===== src/rtl/wb_collect.sv =====
// Writeback collector: grants one ex-pipe result per cycle and registers it onto the PRF write and ROB completion ports.
// Define NCPU_WB_RR_ARB_EN for round-robin arbitration; otherwise the lowest valid channel wins.
`ifndef NCPU_PRF_AW
`define NCPU_PRF_AW 6
`endif

module wb_collect #(
  parameter int CONFIG_AW             = 32,
  parameter int CONFIG_DW             = 32,
  parameter int CONFIG_P_ROB_DEPTH    = 4,
  parameter int CONFIG_P_COMMIT_WIDTH = 2,
  parameter int NUM_CH                = 2
) (
  input  logic                                    clk,
  input  logic                                    rst,
  input  logic                                    flush,
  input  logic [NUM_CH-1:0]                       ch_valid,
  output logic [NUM_CH-1:0]                       ch_ready,
  input  logic [NUM_CH*CONFIG_P_ROB_DEPTH-1:0]    ch_rob_id,
  input  logic [NUM_CH*CONFIG_P_COMMIT_WIDTH-1:0] ch_rob_bank,
  input  logic [NUM_CH-1:0]                       ch_prf_we,
  input  logic [NUM_CH*`NCPU_PRF_AW-1:0]          ch_prf_waddr,
  input  logic [NUM_CH*CONFIG_DW-1:0]             ch_prf_wdata,
  input  logic [NUM_CH-1:0]                       ch_fls,
  input  logic [NUM_CH-1:0]                       ch_exc,
  input  logic [NUM_CH*CONFIG_AW-1:0]             ch_opera,
  input  logic [NUM_CH*CONFIG_DW-1:0]             ch_operb,
  output logic                                    rob_wb_valid,
  output logic [CONFIG_P_ROB_DEPTH-1:0]           rob_wb_id,
  output logic [CONFIG_P_COMMIT_WIDTH-1:0]        rob_wb_bank,
  output logic                                    rob_wb_fls,
  output logic                                    rob_wb_exc,
  output logic [CONFIG_AW-1:0]                    rob_wb_opera,
  output logic [CONFIG_DW-1:0]                    rob_wb_operb,
  output logic                                    prf_WE,
  output logic [`NCPU_PRF_AW-1:0]                 prf_WADDR,
  output logic [CONFIG_DW-1:0]                    prf_WDATA
);

  localparam int PA = `NCPU_PRF_AW;
  localparam int RW = CONFIG_P_ROB_DEPTH;
  localparam int BW = CONFIG_P_COMMIT_WIDTH;
  localparam int IW = (NUM_CH > 1) ? $clog2(NUM_CH) : 1;

  logic [NUM_CH-1:0] gnt;
  logic [IW-1:0]     sel;
  logic              hs;

`ifdef NCPU_WB_RR_ARB_EN
  logic [IW-1:0] rr_ptr;

  // Scan from the farthest offset down so the nearest valid channel at/after rr_ptr wins.
  always_comb begin
    int unsigned c;
    gnt = '0;
    sel = '0;
    c   = 0;
    if (!flush) begin
      for (int unsigned j = 0; j < NUM_CH; j++) begin
        c = int'(rr_ptr) + (NUM_CH - 1 - j);
        if (c >= NUM_CH) c = c - NUM_CH;
        if (ch_valid[c]) begin
          gnt    = '0;
          gnt[c] = 1'b1;
          sel    = IW'(c);
        end
      end
    end
  end

  always_ff @(posedge clk) begin
    if (rst) begin
      rr_ptr <= '0;
    end else if (hs) begin
      rr_ptr <= (sel == IW'(NUM_CH - 1)) ? '0 : sel + 1'b1;
    end
  end
`else
  always_comb begin
    gnt = '0;
    sel = '0;
    if (!flush) begin
      for (int unsigned j = 0; j < NUM_CH; j++) begin
        if (ch_valid[NUM_CH - 1 - j]) begin
          gnt                 = '0;
          gnt[NUM_CH - 1 - j] = 1'b1;
          sel                 = IW'(NUM_CH - 1 - j);
        end
      end
    end
  end
`endif

  assign hs       = |gnt;
  assign ch_ready = gnt;

  always_ff @(posedge clk) begin
    if (rst) begin
      rob_wb_valid <= 1'b0;
      rob_wb_fls   <= 1'b0;
      rob_wb_exc   <= 1'b0;
      prf_WE       <= 1'b0;
      rob_wb_id    <= '0;
      rob_wb_bank  <= '0;
      rob_wb_opera <= '0;
      rob_wb_operb <= '0;
      prf_WADDR    <= '0;
      prf_WDATA    <= '0;
    end else begin
      rob_wb_valid <= hs;
      rob_wb_fls   <= hs & ch_fls[sel];
      rob_wb_exc   <= hs & ch_exc[sel];
      prf_WE       <= hs & ch_prf_we[sel];
      if (hs) begin
        rob_wb_id    <= ch_rob_id[int'(sel)*RW +: RW];
        rob_wb_bank  <= ch_rob_bank[int'(sel)*BW +: BW];
        rob_wb_opera <= ch_opera[int'(sel)*CONFIG_AW +: CONFIG_AW];
        rob_wb_operb <= ch_operb[int'(sel)*CONFIG_DW +: CONFIG_DW];
        prf_WADDR    <= ch_prf_waddr[int'(sel)*PA +: PA];
        prf_WDATA    <= ch_prf_wdata[int'(sel)*CONFIG_DW +: CONFIG_DW];
      end
    end
  end

endmodule


===== config.mk =====
export PLATFORM = ihp-sg13g2
export DESIGN_NAME = wb_collect
export DESIGN_NICKNAME = d
export VERILOG_FILES = /design/src/rtl/wb_collect.sv
export SDC_FILE = /design/constraint.sdc
export NUM_CORES = 1
export LEC_CHECK = 0
export ABC_AREA = 0
export BUFFER_PORTS_ARGS = -buffer_cell sg13g2_buf_2
export CORE_MARGIN = 20
export CORE_UTILIZATION = 49
export DETAILED_ROUTE_END_ITERATION = 12
export PLACE_DENSITY = 0.86
export RECOVER_POWER = 25
export SLEW_MARGIN = 20
export SYNTH_ARGS = -nofsm -noshare
export SYNTH_HDL_FRONTEND = slang
export SYNTH_SLANG_ARGS = --single-unit

===== constraint.sdc =====
create_clock -name clk -period 1 [get_ports clk]
set_input_delay 0.1 -clock clk [delete_from_list [all_inputs] [get_ports clk]]
set_output_delay 0.1 -clock clk [all_outputs]
set_load 0.01 [all_outputs]

==> flow_metrics.tcl, run 1 <==
set metrics [dict create \
    fillers 735 \
    wl_mm 50.7 \
    count_of_synthesis_stage_warnings_from_yosys 1 \
    avgViaCountPerCell 6.57 \
    timing.hold.worst.start "ch_prf_wdata[46]" \
    clock-sinks 112 \
    mean_cell_area_of_the_mapped_netlist_um2 15.7 \
    nets 1700 \
    ioPinCount 341 \
    synth_comb_area_leader "simple AND/OR/NAND/NOR gates" \
    first_global_vias 9039 \
    grt_residual_overflow 0 \
    powerDensity_nw_per_um2 622 \
    port-buffer-count 340 \
    cts-buffers-inserted 17 \
    ys_top_cells_by_area "sg13g2_dfrbpq_1, sg13g2_nand3_1, sg13g2_nand4_1, sg13g2_nor2b_1, sg13g2_o21ai_1" \
    pwr-share-seq 0.526 \
    first_pass_grt_wire_length_mm 72.5 \
    clock_insertion_delay_at_the_later_pin_of_the_skew_report_ns 0.30 \
    report.final.hold_viol_count 0 \
    synth.top_cell.area_share 0.453 \
    globalRouteTotalUtil 0.167 \
    cp.required_ns 1.18 \
    worstPathBufferInverterCount 5 \
    final_layout_size_suffix_gt1_frac 0.310 \
    netlist.top_cell.by_area "sg13g2_dfrbpq_1" \
    post_drt_wl_per_cell_um 34.5 \
    root_buffer_master "sg13g2_buf_8" \
    die_area_um2 38900 \
    crit_chain "buf_2 -> nor2b_2 -> buf_8 -> buf_8 -> buf_2 -> nand3_1 -> nand3_1 -> dlygate4sd3_1" \
    placeable_core_region_um2 23700 \
    r2r_setup_slack_ns 0.07 \
    netSwitchingFraction 0.197 \
    clock_skew_ns 0 \
    synth.mux.area_fraction 0 \
    max_stage_delay_ns 0.38 \
    floorplan.die.height_um 197 \
    synth_compound_gate_area_share 0.0831 \
    worst_slew_pin_slew_ns 0.206 \
    die_width_um 197 \
    place_congestion 0.627 \
    num_vias 9665 \
    postRouteAntennaNets 0 \
    cellInternalPower_mw 9.93 \
    switching_power_mw 2.44 \
    cp-startpoint "ch_valid[0]" \
    worst_setup_hold_path_clk_slew_ns 0.03 \
    r2r-end "prf_WDATA[31]" \
    taps 0 \
    timing.setup.tns_ns 0 \
    syn_inst 770 \
    detail_route.drc_violations 0 \
    n_antenna_cell 0 \
    grt_antenna_before_repair 0 \
    worst_path_dominant_cell_family "buffers and inverters" \
    share_clk_of_total_power 0.303 \
    timing.hold.worst_endpoint "prf_WDATA[14]" \
    worst-r2r-cell-count 4 \
    violations_in_the_final_reports "max-fanout violations" \
    final.period_utilization 0.997 \
    maxCapViolCount 0 \
    critical_path_class "in2reg" \
    placementRows 40 \
    crit_path_end_kind "flip-flop" \
    finalSetupViolations 0 \
    yosys.cell_types.count 17 \
    synth_simple_gate_area_share 0.351 \
    irDropWorstVdd_v 0.00962 \
    initial_utilization 0.511 \
    yosysSeqAreaShare 0.453 \
    cts_max_path_bufs 2 \
    largest_net_degree_at_the_start_of_global_routing 17 \
    htree_levels 4 \
    achievable-frequency_mhz 1000 \
    synth_xor_area_frac 0 \
    post-layout-total-power_mw 12.4 \
    dp.final_hpwl_mm 31.6 \
    number_of_max_fanout_violations_in_the_final_report 1 \
    worst_path_fanout_max 8 \
    timing.final.max_slew_violations 0 \
    p_leak_nw 470 \
    timing.rr.start "prf_WDATA[31]" \
    rsz0062_at_grt "true" \
    timing.final.crit_period_ns 0.997 \
    drt_pass1_iterations 5 \
    start_kind "primary input" \
    worst_hold_slack_ns 0.0103 \
    synthToLayoutAreaGrowth_pct 64.1 \
    synth_seq_cells 112 \
    outcome "finished with violations" \
    worst-endpoint-arrival_ns 1.18 \
    detail_route.iter0.violations 1253 \
    worstHoldPathCells 3 \
    worst_path_max_delay_cell "sg13g2_dlygate4sd3_1" \
    syn_area_um2 12100 \
    hp_class "in2reg" \
    max-slew-margin-rel 0.918 \
    p_comb_frac 0.171 \
    cts_tree "built" \
]
==> Yosys cell counts <==
cell,number
sg13g2_a21oi_1,3
sg13g2_and2_1,1
sg13g2_buf_1,16
sg13g2_buf_2,46
sg13g2_buf_4,11
sg13g2_buf_8,28
sg13g2_dfrbpq_1,112
sg13g2_inv_4,1
sg13g2_nand3_1,216
sg13g2_nand4_1,108
sg13g2_nor2_1,5
sg13g2_nor2_2,1
sg13g2_nor2b_1,109
sg13g2_nor4_2,3
sg13g2_o21ai_1,108
sg13g2_or2_2,1
sg13g2_tiehi,1
==> worst reg2reg max path, delay by kind of cell, from the launching register on <==
family,cells,stage delay (ns)
simple gates,2,0.18
buf+inv,1,0.40
flops,1,0.18
compound gates,1,0.06
==> cells by family after synthesis <==
family | Yosys count
AND/OR/NAND/NOR | 444
other | 1
buffers and inverters | 102
AO/OA/AOI/OAI | 111
flip-flops | 112
==> area by class of cell <==
class / count / area [µm²] / share of cell area
clock buffer: 17 / 749 / 0.0377
timing repair buffer: 674 / 7560 / 0.380
multi-input combinational: 555 / 5270 / 0.265
tie: 112 / 813 / 0.0409
sequential: 112 / 5490 / 0.276
inverter: 1 / 10.9 / 0.000547
==> worst max-delay path by stage <==
stage,to,slack (ns),cells past startpoint
final,rob_wb_opera[31],0.003,8
after global routing,rob_wb_operb[21],-0.007,7
after CTS,rob_wb_opera[7],0.002,7
after detailed placement,rob_wb_operb[4],-0.05,6
after global placement,rob_wb_operb[5],0.007,6
after floorplan,rob_wb_fls,0.25,6
==> power by group through the flow <==
stage	logic [mW]	clock network, mW	registers, mW
3_5_place_dp	1.59	0	6.54
2_1_floorplan	0.732	0	6.58
4_1_cts	1.96	3.70	6.49
5_1_grt	2.24	3.91	6.52
3_3_place_gp	1.56	0	6.53
6_report	2.12	3.74	6.51
==> sequential cells by signal (all words and copies together), names as in the netlist <==
name / cells
prf_WDATA: 32
rob_wb_operb: 32
rob_wb_exc: 1
prf_WE: 1
rob_wb_fls: 1
rob_wb_bank: 2
prf_WADDR: 6
rob_wb_opera: 32
rob_wb_valid: 1
rob_wb_id: 4
==> cell usage in the layout, fill, tap and decap left out <==
| cell type | synthesis | routed |
|---|---|---|
| sg13g2_buf_8 | 28 | 38 |
| sg13g2_dlygate4sd2_1 | 0 | 1 |
| sg13g2_tiehi | 1 | 112 |
| sg13g2_o21ai_1 | 108 | 108 |
| sg13g2_nand4_1 | 108 | 108 |
| sg13g2_dfrbpq_1 | 112 | 112 |
| sg13g2_nor2b_1 | 109 | 107 |
| sg13g2_nor2_1 | 5 | 4 |
| sg13g2_buf_4 | 11 | 11 |
| sg13g2_nand3_1 | 216 | 216 |
| sg13g2_buf_2 | 46 | 382 |
| sg13g2_nor2_2 | 1 | 2 |
| sg13g2_buf_16 | 0 | 16 |
| sg13g2_and2_1 | 1 | 1 |
| sg13g2_dlygate4sd3_1 | 0 | 141 |
| sg13g2_or2_2 | 1 | 1 |
| sg13g2_inv_4 | 1 | 1 |
| sg13g2_buf_1 | 16 | 102 |
| sg13g2_nor4_2 | 3 | 3 |
| sg13g2_a21oi_1 | 3 | 3 |
| sg13g2_nor2b_2 | 0 | 2 |
==> stage by stage <==
step / utilization / worst slack, ns / instances / instance area [µm²]
after floorplan: - / 0.252 / 881 / 12900
after CTS: 0.836 / 0.00241 / 1472 / 19800
after global routing: 0.838 / -0.00661 / 1471 / 19900
final: 0.838 / 0.00309 / 1471 / 19900
after detailed placement: 0.704 / -0.0471 / 1309 / 16700
after global placement: 0.704 / 0.00708 / 1307 / 16700
==> what timing repair did <==
| item | 4_1_cts | 5_1_grt |
|---|---|---|
| endpoints found under the setup margin | 0 | 25 |
| gates resized for setup | 0 | 27 |
| setup buffers | 0 | 3 |
| endpoints found under the hold margin | 94 | 3 |
| hold buffers | 146 | 3 |
==> routing by layer <==
layer | vias up | global-route usage | wire (µm)
Metal5 | - | 0 | 154
Metal4 | 31 | 0.0297 | 6460
Metal3 | 884 | 0.222 | 19600
Metal2 | 4566 | 0.448 | 24500
Metal1 | 4184 | - | -
Note: power is estimated with default switching activity, not from simulation.
==> run 2, diff against run 1 <==
--- a/config.mk
+++ b/config.mk
@@ -10,6 +10,7 @@
 export CORE_MARGIN = 20
 export CORE_UTILIZATION = 49
 export DETAILED_ROUTE_END_ITERATION = 12
+export MAX_ROUTING_LAYER = Metal4
 export PLACE_DENSITY = 0.86
 export RECOVER_POWER = 25
 export SLEW_MARGIN = 20
==> constraint.sdc (replaced) <==
create_clock -name clk -period 1.02 [get_ports clk]
set_input_delay 0.102 -clock clk [delete_from_list [all_inputs] [get_ports clk]]
set_output_delay 0.102 -clock clk [all_outputs]
set_load 0.01 [all_outputs]
==> flow_metrics.tcl, run 2 (synthesis gave the netlist of run 1 again) <==
set metrics [dict create \
    clock-sinks 112 \
    die_width_um 197 \
    most-common-layout-cells "sg13g2_buf_2, sg13g2_nand3_1, sg13g2_dlygate4sd3_1" \
    p_leak_nw 464 \
    cp.required_ns 1.20 \
    achievable-frequency_mhz 977 \
    netSwitchingFraction 0.196 \
    fillers 738 \
    placementRows 40 \
    timing.rr.start "rob_wb_id[0]" \
    worst-endpoint-arrival_ns 1.20 \
    synthToLayoutAreaGrowth_pct 65.2 \
    grt_residual_overflow 0 \
    timing.hold.worst_endpoint "rob_wb_opera[13]" \
    taps 0 \
    maxCapViolCount 0 \
    root_buffer_master "sg13g2_buf_8" \
    finalSetupViolations 1 \
    final.period_utilization 1.00 \
    biggestRegsByFlops "prf_WDATA x32, rob_wb_opera x32, rob_wb_operb x32" \
    htree_levels 4 \
    worst_setup_hold_path_clk_slew_ns 0.03 \
    worstHoldPathCells 3 \
    avgViaCountPerCell 6.52 \
    detail_route.drc_violations 0 \
    placeable_core_region_um2 23700 \
    port-buffer-count 340 \
    dp.final_hpwl_mm 31.2 \
    ioPinCount 341 \
    pre_cts_ws_ns -0.0775 \
    place_congestion 0.784 \
    globalRouteTotalUtil 0.233 \
    r2r-end "rob_wb_id[0]" \
    max-slew-margin-rel 0.894 \
    cellInternalPower_mw 9.76 \
    critical_path_class "in2reg" \
    violations_in_the_final_reports "max-fanout violations, negative setup slack" \
    hp_class "in2reg" \
    clock_skew_ns 0 \
    timing.setup.tns_ns -0.00405 \
    largest_net_degree_at_the_start_of_global_routing 17 \
    cts-buffers-inserted 17 \
    switching_power_mw 2.37 \
    worst_slew_pin_slew_ns 0.267 \
    final_layout_size_suffix_gt1_frac 0.316 \
    rsz0062_at_grt "true" \
    initial_utilization 0.511 \
    clock_insertion_delay_at_the_later_pin_of_the_skew_report_ns 0.30 \
    dpl.cell_count 1308 \
    p_comb_frac 0.173 \
    setup_slack_ns -0.00405 \
    first_global_vias 9197 \
    final_common_cell "sg13g2_buf_2" \
    pwr-share-seq 0.525 \
    outcome "finished with violations" \
    wl_mm 50.2 \
    share_clk_of_total_power 0.302 \
    nets 1707 \
    powerDensity_nw_per_um2 606 \
    crit_path_end_kind "flip-flop" \
    report.final.hold_viol_count 0 \
    cts_max_path_bufs 2 \
    irDropWorstVdd_v 0.0492 \
    die_area_um2 38900 \
    start_kind "primary input" \
    worst_path_fanout_max 8 \
    worst-r2r-cell-count 4 \
    cts_tree "built" \
    timing.final.crit_period_ns 1.02 \
    num_vias 9630 \
    n_antenna_cell 0 \
    floorplan.die.height_um 197 \
    worst_hold_slack_ns 0.0121 \
    grt_antenna_before_repair 0 \
    post-layout-total-power_mw 12.1 \
    final_cell_count_no_fill 1478 \
    number_of_max_fanout_violations_in_the_final_report 1 \
    drt_pass1_iterations 8 \
    timing.final.max_slew_violations 0 \
    detail_route.iter0.violations 1049 \
    post_drt_wl_per_cell_um 34.0 \
    postRouteAntennaNets 0 \
    r2r_setup_slack_ns 0.03 \
    timing.hold.worst.start "ch_opera[13]" \
    first_pass_grt_wire_length_mm 73.0 \
]
[run 2: changes by cell type in the layout (fill, tap and decap cells not counted)]
| cell | before | now |
|---|---|---|
| sg13g2_buf_1 | 102 | 86 |
| sg13g2_buf_2 | 382 | 392 |
| sg13g2_buf_4 | 11 | 18 |
| sg13g2_buf_8 | 38 | 33 |
| sg13g2_dlygate4sd3_1 | 141 | 152 |
| sg13g2_or2_1 | 0 | 1 |
| sg13g2_or2_2 | 1 | 0 |
[run 2: layer usage]
| metal | share of wire | wire, µm | up-vias | GRT usage |
|---|---|---|---|---|
| Metal1 | - | - | 4206 | - |
| Metal2 | 0.49 | 24400 | 4561 | 0.449 |
| Metal3 | 0.39 | 19600 | 863 | 0.225 |
| Metal4 | 0.12 | 6210 | 0 | 0.0273 |
| Metal5 | 0 | 0 | - | - |
[run 2: worst max path at each step]
stage / start / endpoint / slack [ns] / depth (start not counted)
after floorplan: ch_valid[1] / rob_wb_fls / 0.27 / 6
after global placement: flush / rob_wb_operb[5] / 0.06 / 6
after detailed placement: rst / rob_wb_operb[15] / -0.08 / 7
after CTS: flush / rob_wb_bank[1] / 0.007 / 7
after global routing: flush / prf_WDATA[9] / -0.02 / 7
final: flush / rob_wb_opera[10] / -0.004 / 7
[run 2: what timing repair did]
item | in CTS | in global routing
gates resized for setup | 0 | 37
setup endpoints to repair | 0 | 32
setup buffers | 0 | 1
hold buffers | 154 | 2
endpoints found under the hold margin | 98 | 2
[run 2: area by class of cell]
class                   instances  area [µm²]  area share
repair buffers                681        7690       0.384
flip-flops and latches        112        5490       0.274
multi-input cells             555        5270       0.263
tie cells                     112         813      0.0406
clock buffers                  17         749      0.0374
inverters                       1        10.9    0.000544
[run 2: critical path: stages]
cell and delay, ns:
sg13g2_buf_2 0.09, sg13g2_nor2_2 0.10, sg13g2_buf_4 0.15, sg13g2_buf_2 0.12, sg13g2_nand4_1 0.15, sg13g2_nand3_1 0.09, sg13g2_dlygate4sd3_1 0.39
[run 2: per-stage QoR]
stage	area, µm²	util
3_3_place_gp	16600	0.701
2_1_floorplan	12900	-
3_5_place_dp	16700	0.702
4_1_cts	19900	0.839
5_1_grt	20000	0.844
6_report	20000	0.844
[run 2: power groups by stage]
stage	Clock [mW]	Sequential, mW	Combinational, mW
2_1_floorplan	0	6.46	0.718
3_3_place_gp	0	6.40	1.52
3_5_place_dp	0	6.41	1.55
4_1_cts	3.63	6.36	1.93
5_1_grt	3.81	6.39	2.21
6_report	3.66	6.38	2.10
==> run 3, diff against run 2 <==
--- a/config.mk
+++ b/config.mk
@@ -7,6 +7,7 @@
 export LEC_CHECK = 0
 export ABC_AREA = 0
 export BUFFER_PORTS_ARGS = -buffer_cell sg13g2_buf_2
+export CORE_ASPECT_RATIO = 0.9
 export CORE_MARGIN = 20
 export CORE_UTILIZATION = 49
 export DETAILED_ROUTE_END_ITERATION = 12
==> flow_metrics.tcl, run 3 (synthesis gave the netlist of run 1 again) <==
set metrics [dict create \
    biggestRegsByFlops "prf_WDATA x32, rob_wb_opera x32, rob_wb_operb x32" \
    powerDensity_nw_per_um2 609 \
    grt_residual_overflow 0 \
    worst_hold_slack_ns 0.00837 \
    setup_slack_ns -0.00600 \
    detail_route.drc_violations 0 \
    cp.required_ns 1.20 \
    r2r-end "prf_WDATA[8]" \
    nets 1693 \
    clock_insertion_delay_at_the_later_pin_of_the_skew_report_ns 0.30 \
    placeable_core_region_um2 23800 \
    port-buffer-count 340 \
    r2r_setup_slack_ns 0.07 \
    worst_slew_pin_slew_ns 0.212 \
    p_comb_frac 0.170 \
    n_antenna_cell 0 \
    p_leak_nw 474 \
    worst-r2r-cell-count 4 \
    taps 0 \
    most-common-layout-cells "sg13g2_buf_2, sg13g2_nand3_1, sg13g2_dlygate4sd3_1" \
    pwr-share-seq 0.529 \
    clock-sinks 112 \
    wl_metal2_mm 23.4 \
    detail_route.iter0.violations 1080 \
    first_global_vias 9072 \
    grt_antenna_before_repair 0 \
    cts_max_path_bufs 2 \
    irDropWorstVdd_v 0.00745 \
    achievable-frequency_mhz 975 \
    avgViaCountPerCell 6.45 \
    violations_in_the_final_reports "max-fanout violations, negative setup slack" \
    crit_chain "buf_4 -> buf_2 -> buf_2 -> buf_1 -> o21ai_1 -> nand3_1 -> dlygate4sd3_1" \
    maxCapViolCount 0 \
    crit_path_end_kind "flip-flop" \
    post_drt_wl_per_cell_um 33.4 \
    routed-wl-metal3_mm 19.9 \
    final.period_utilization 1.01 \
    worst_path_max_delay_cell "sg13g2_dlygate4sd3_1" \
    finalSetupViolations 1 \
    floorplan.die.height_um 189 \
    pre_cts_ws_ns -0.190 \
    largest_net_degree_at_the_start_of_global_routing 17 \
    netSwitchingFraction 0.193 \
    synthToLayoutAreaGrowth_pct 63.1 \
    dp.final_hpwl_mm 32.0 \
    placementRows 38 \
    timing.rr.start "prf_WDATA[8]" \
    initial_utilization 0.510 \
    die_area_um2 38900 \
    critical_path_class "in2reg" \
    final_layout_size_suffix_gt1_frac 0.302 \
    htree_levels 4 \
    switching_power_mw 2.33 \
    timing.final.max_slew_violations 0 \
    worst_setup_hold_path_clk_slew_ns 0.03 \
    wl_mm 48.9 \
    share_clk_of_total_power 0.301 \
    start_kind "primary input" \
    die_width_um 206 \
    cp-startpoint "flush" \
    first_pass_grt_wire_length_mm 70.9 \
    cts-buffers-inserted 17 \
    worst_path_most_repeated_cell "sg13g2_buf_2" \
    number_of_max_fanout_violations_in_the_final_report 1 \
    num_vias 9439 \
    cellInternalPower_mw 9.71 \
    outcome "finished with violations" \
    cts_tree "built" \
    hp_class "in2reg" \
    globalRouteTotalUtil 0.226 \
    max_stage_delay_ns 0.40 \
    worst-endpoint-arrival_ns 1.20 \
    report.final.hold_viol_count 0 \
    cp-endpoint "rob_wb_operb[24]" \
    ioPinCount 341 \
    timing.final.crit_period_ns 1.03 \
    clock_skew_ns 0 \
    postRouteAntennaNets 0 \
    final_common_cell "sg13g2_buf_2" \
    drt_pass1_iterations 5 \
    worst_path_fanout_max 7 \
    max-slew-margin-rel 0.915 \
    root_buffer_master "sg13g2_buf_8" \
    metal4WireLength_mm 5.67 \
    place_congestion 0.777 \
]
-- run 3: final cells by class --
cell class	count	area, µm²
Sequential cell	112	5490
Multi-Input combinational cell	555	5270
Inverter	1	18.1
Clock buffer	17	749
Tie cell	112	813
Fill cell	777	4020
Timing Repair Buffer	667	7430
-- run 3: metal layers --
layer	vias up	track usage	share of wire
Metal4	0	0.0338	0.12
Metal5	-	-	0
Metal2	4480	0.413	0.48
Metal1	4177	-	-
Metal3	782	0.230	0.41
-- run 3: power by group through the flow --
| stage | logic, mW | registers (mW) | clock network [mW] |
|---|---|---|---|
| floorplan | 0.718 | 6.46 | 0 |
| global route | 2.16 | 6.39 | 3.80 |
| CTS | 1.89 | 6.36 | 3.62 |
| detailed placement | 1.58 | 6.42 | 0 |
| finish | 2.04 | 6.37 | 3.63 |
| global placement | 1.55 | 6.41 | 0 |
-- run 3: worst max-delay path, delay by kind of cell --
kind	cells	cell delay (ns)
buffers and inverters	5	0.86
AO/OA/AOI/OAI	1	0.12
AND/OR/NAND/NOR	1	0.11
-- run 3: worst min-delay path by stage --
stage                      from               end  slack [ns]  cells past startpoint
2_1_floorplan      ch_prf_we[0]            prf_WE        0.22                      2
3_3_place_gp   ch_prf_wdata[22]     prf_WDATA[22]        0.28                      3
3_5_place_dp   ch_prf_wdata[12]     prf_WDATA[12]        0.29                      3
4_1_cts            ch_opera[49]  rob_wb_opera[17]     0.00006                      3
5_1_grt            ch_opera[50]  rob_wb_opera[18]       0.002                      3
6_report        ch_prf_wdata[0]      prf_WDATA[0]       0.008                      3
-- run 3: timing repair --
item / 4_1_cts / 5_1_grt
hold endpoints to repair: 95 / 5
setup buffers: 0 / 5
hold buffers: 124 / 5
endpoints found under the setup margin: 0 / 6
resized for setup: 0 / 18
-- run 3: per-stage QoR --
stage          utilization  std cells  total power [mW]  setup TNS [ns]  area, µm²
4_1_cts              0.824       1455              11.9               0      19600
6_report             0.831       1464              12.0        -0.00600      19800
3_3_place_gp         0.706       1310              7.96               0      16800
5_1_grt              0.831       1464              12.3        -0.00321      19800
2_1_floorplan            -        881              7.17               0      12900
3_5_place_dp         0.707       1314              8.00           -2.95      16800
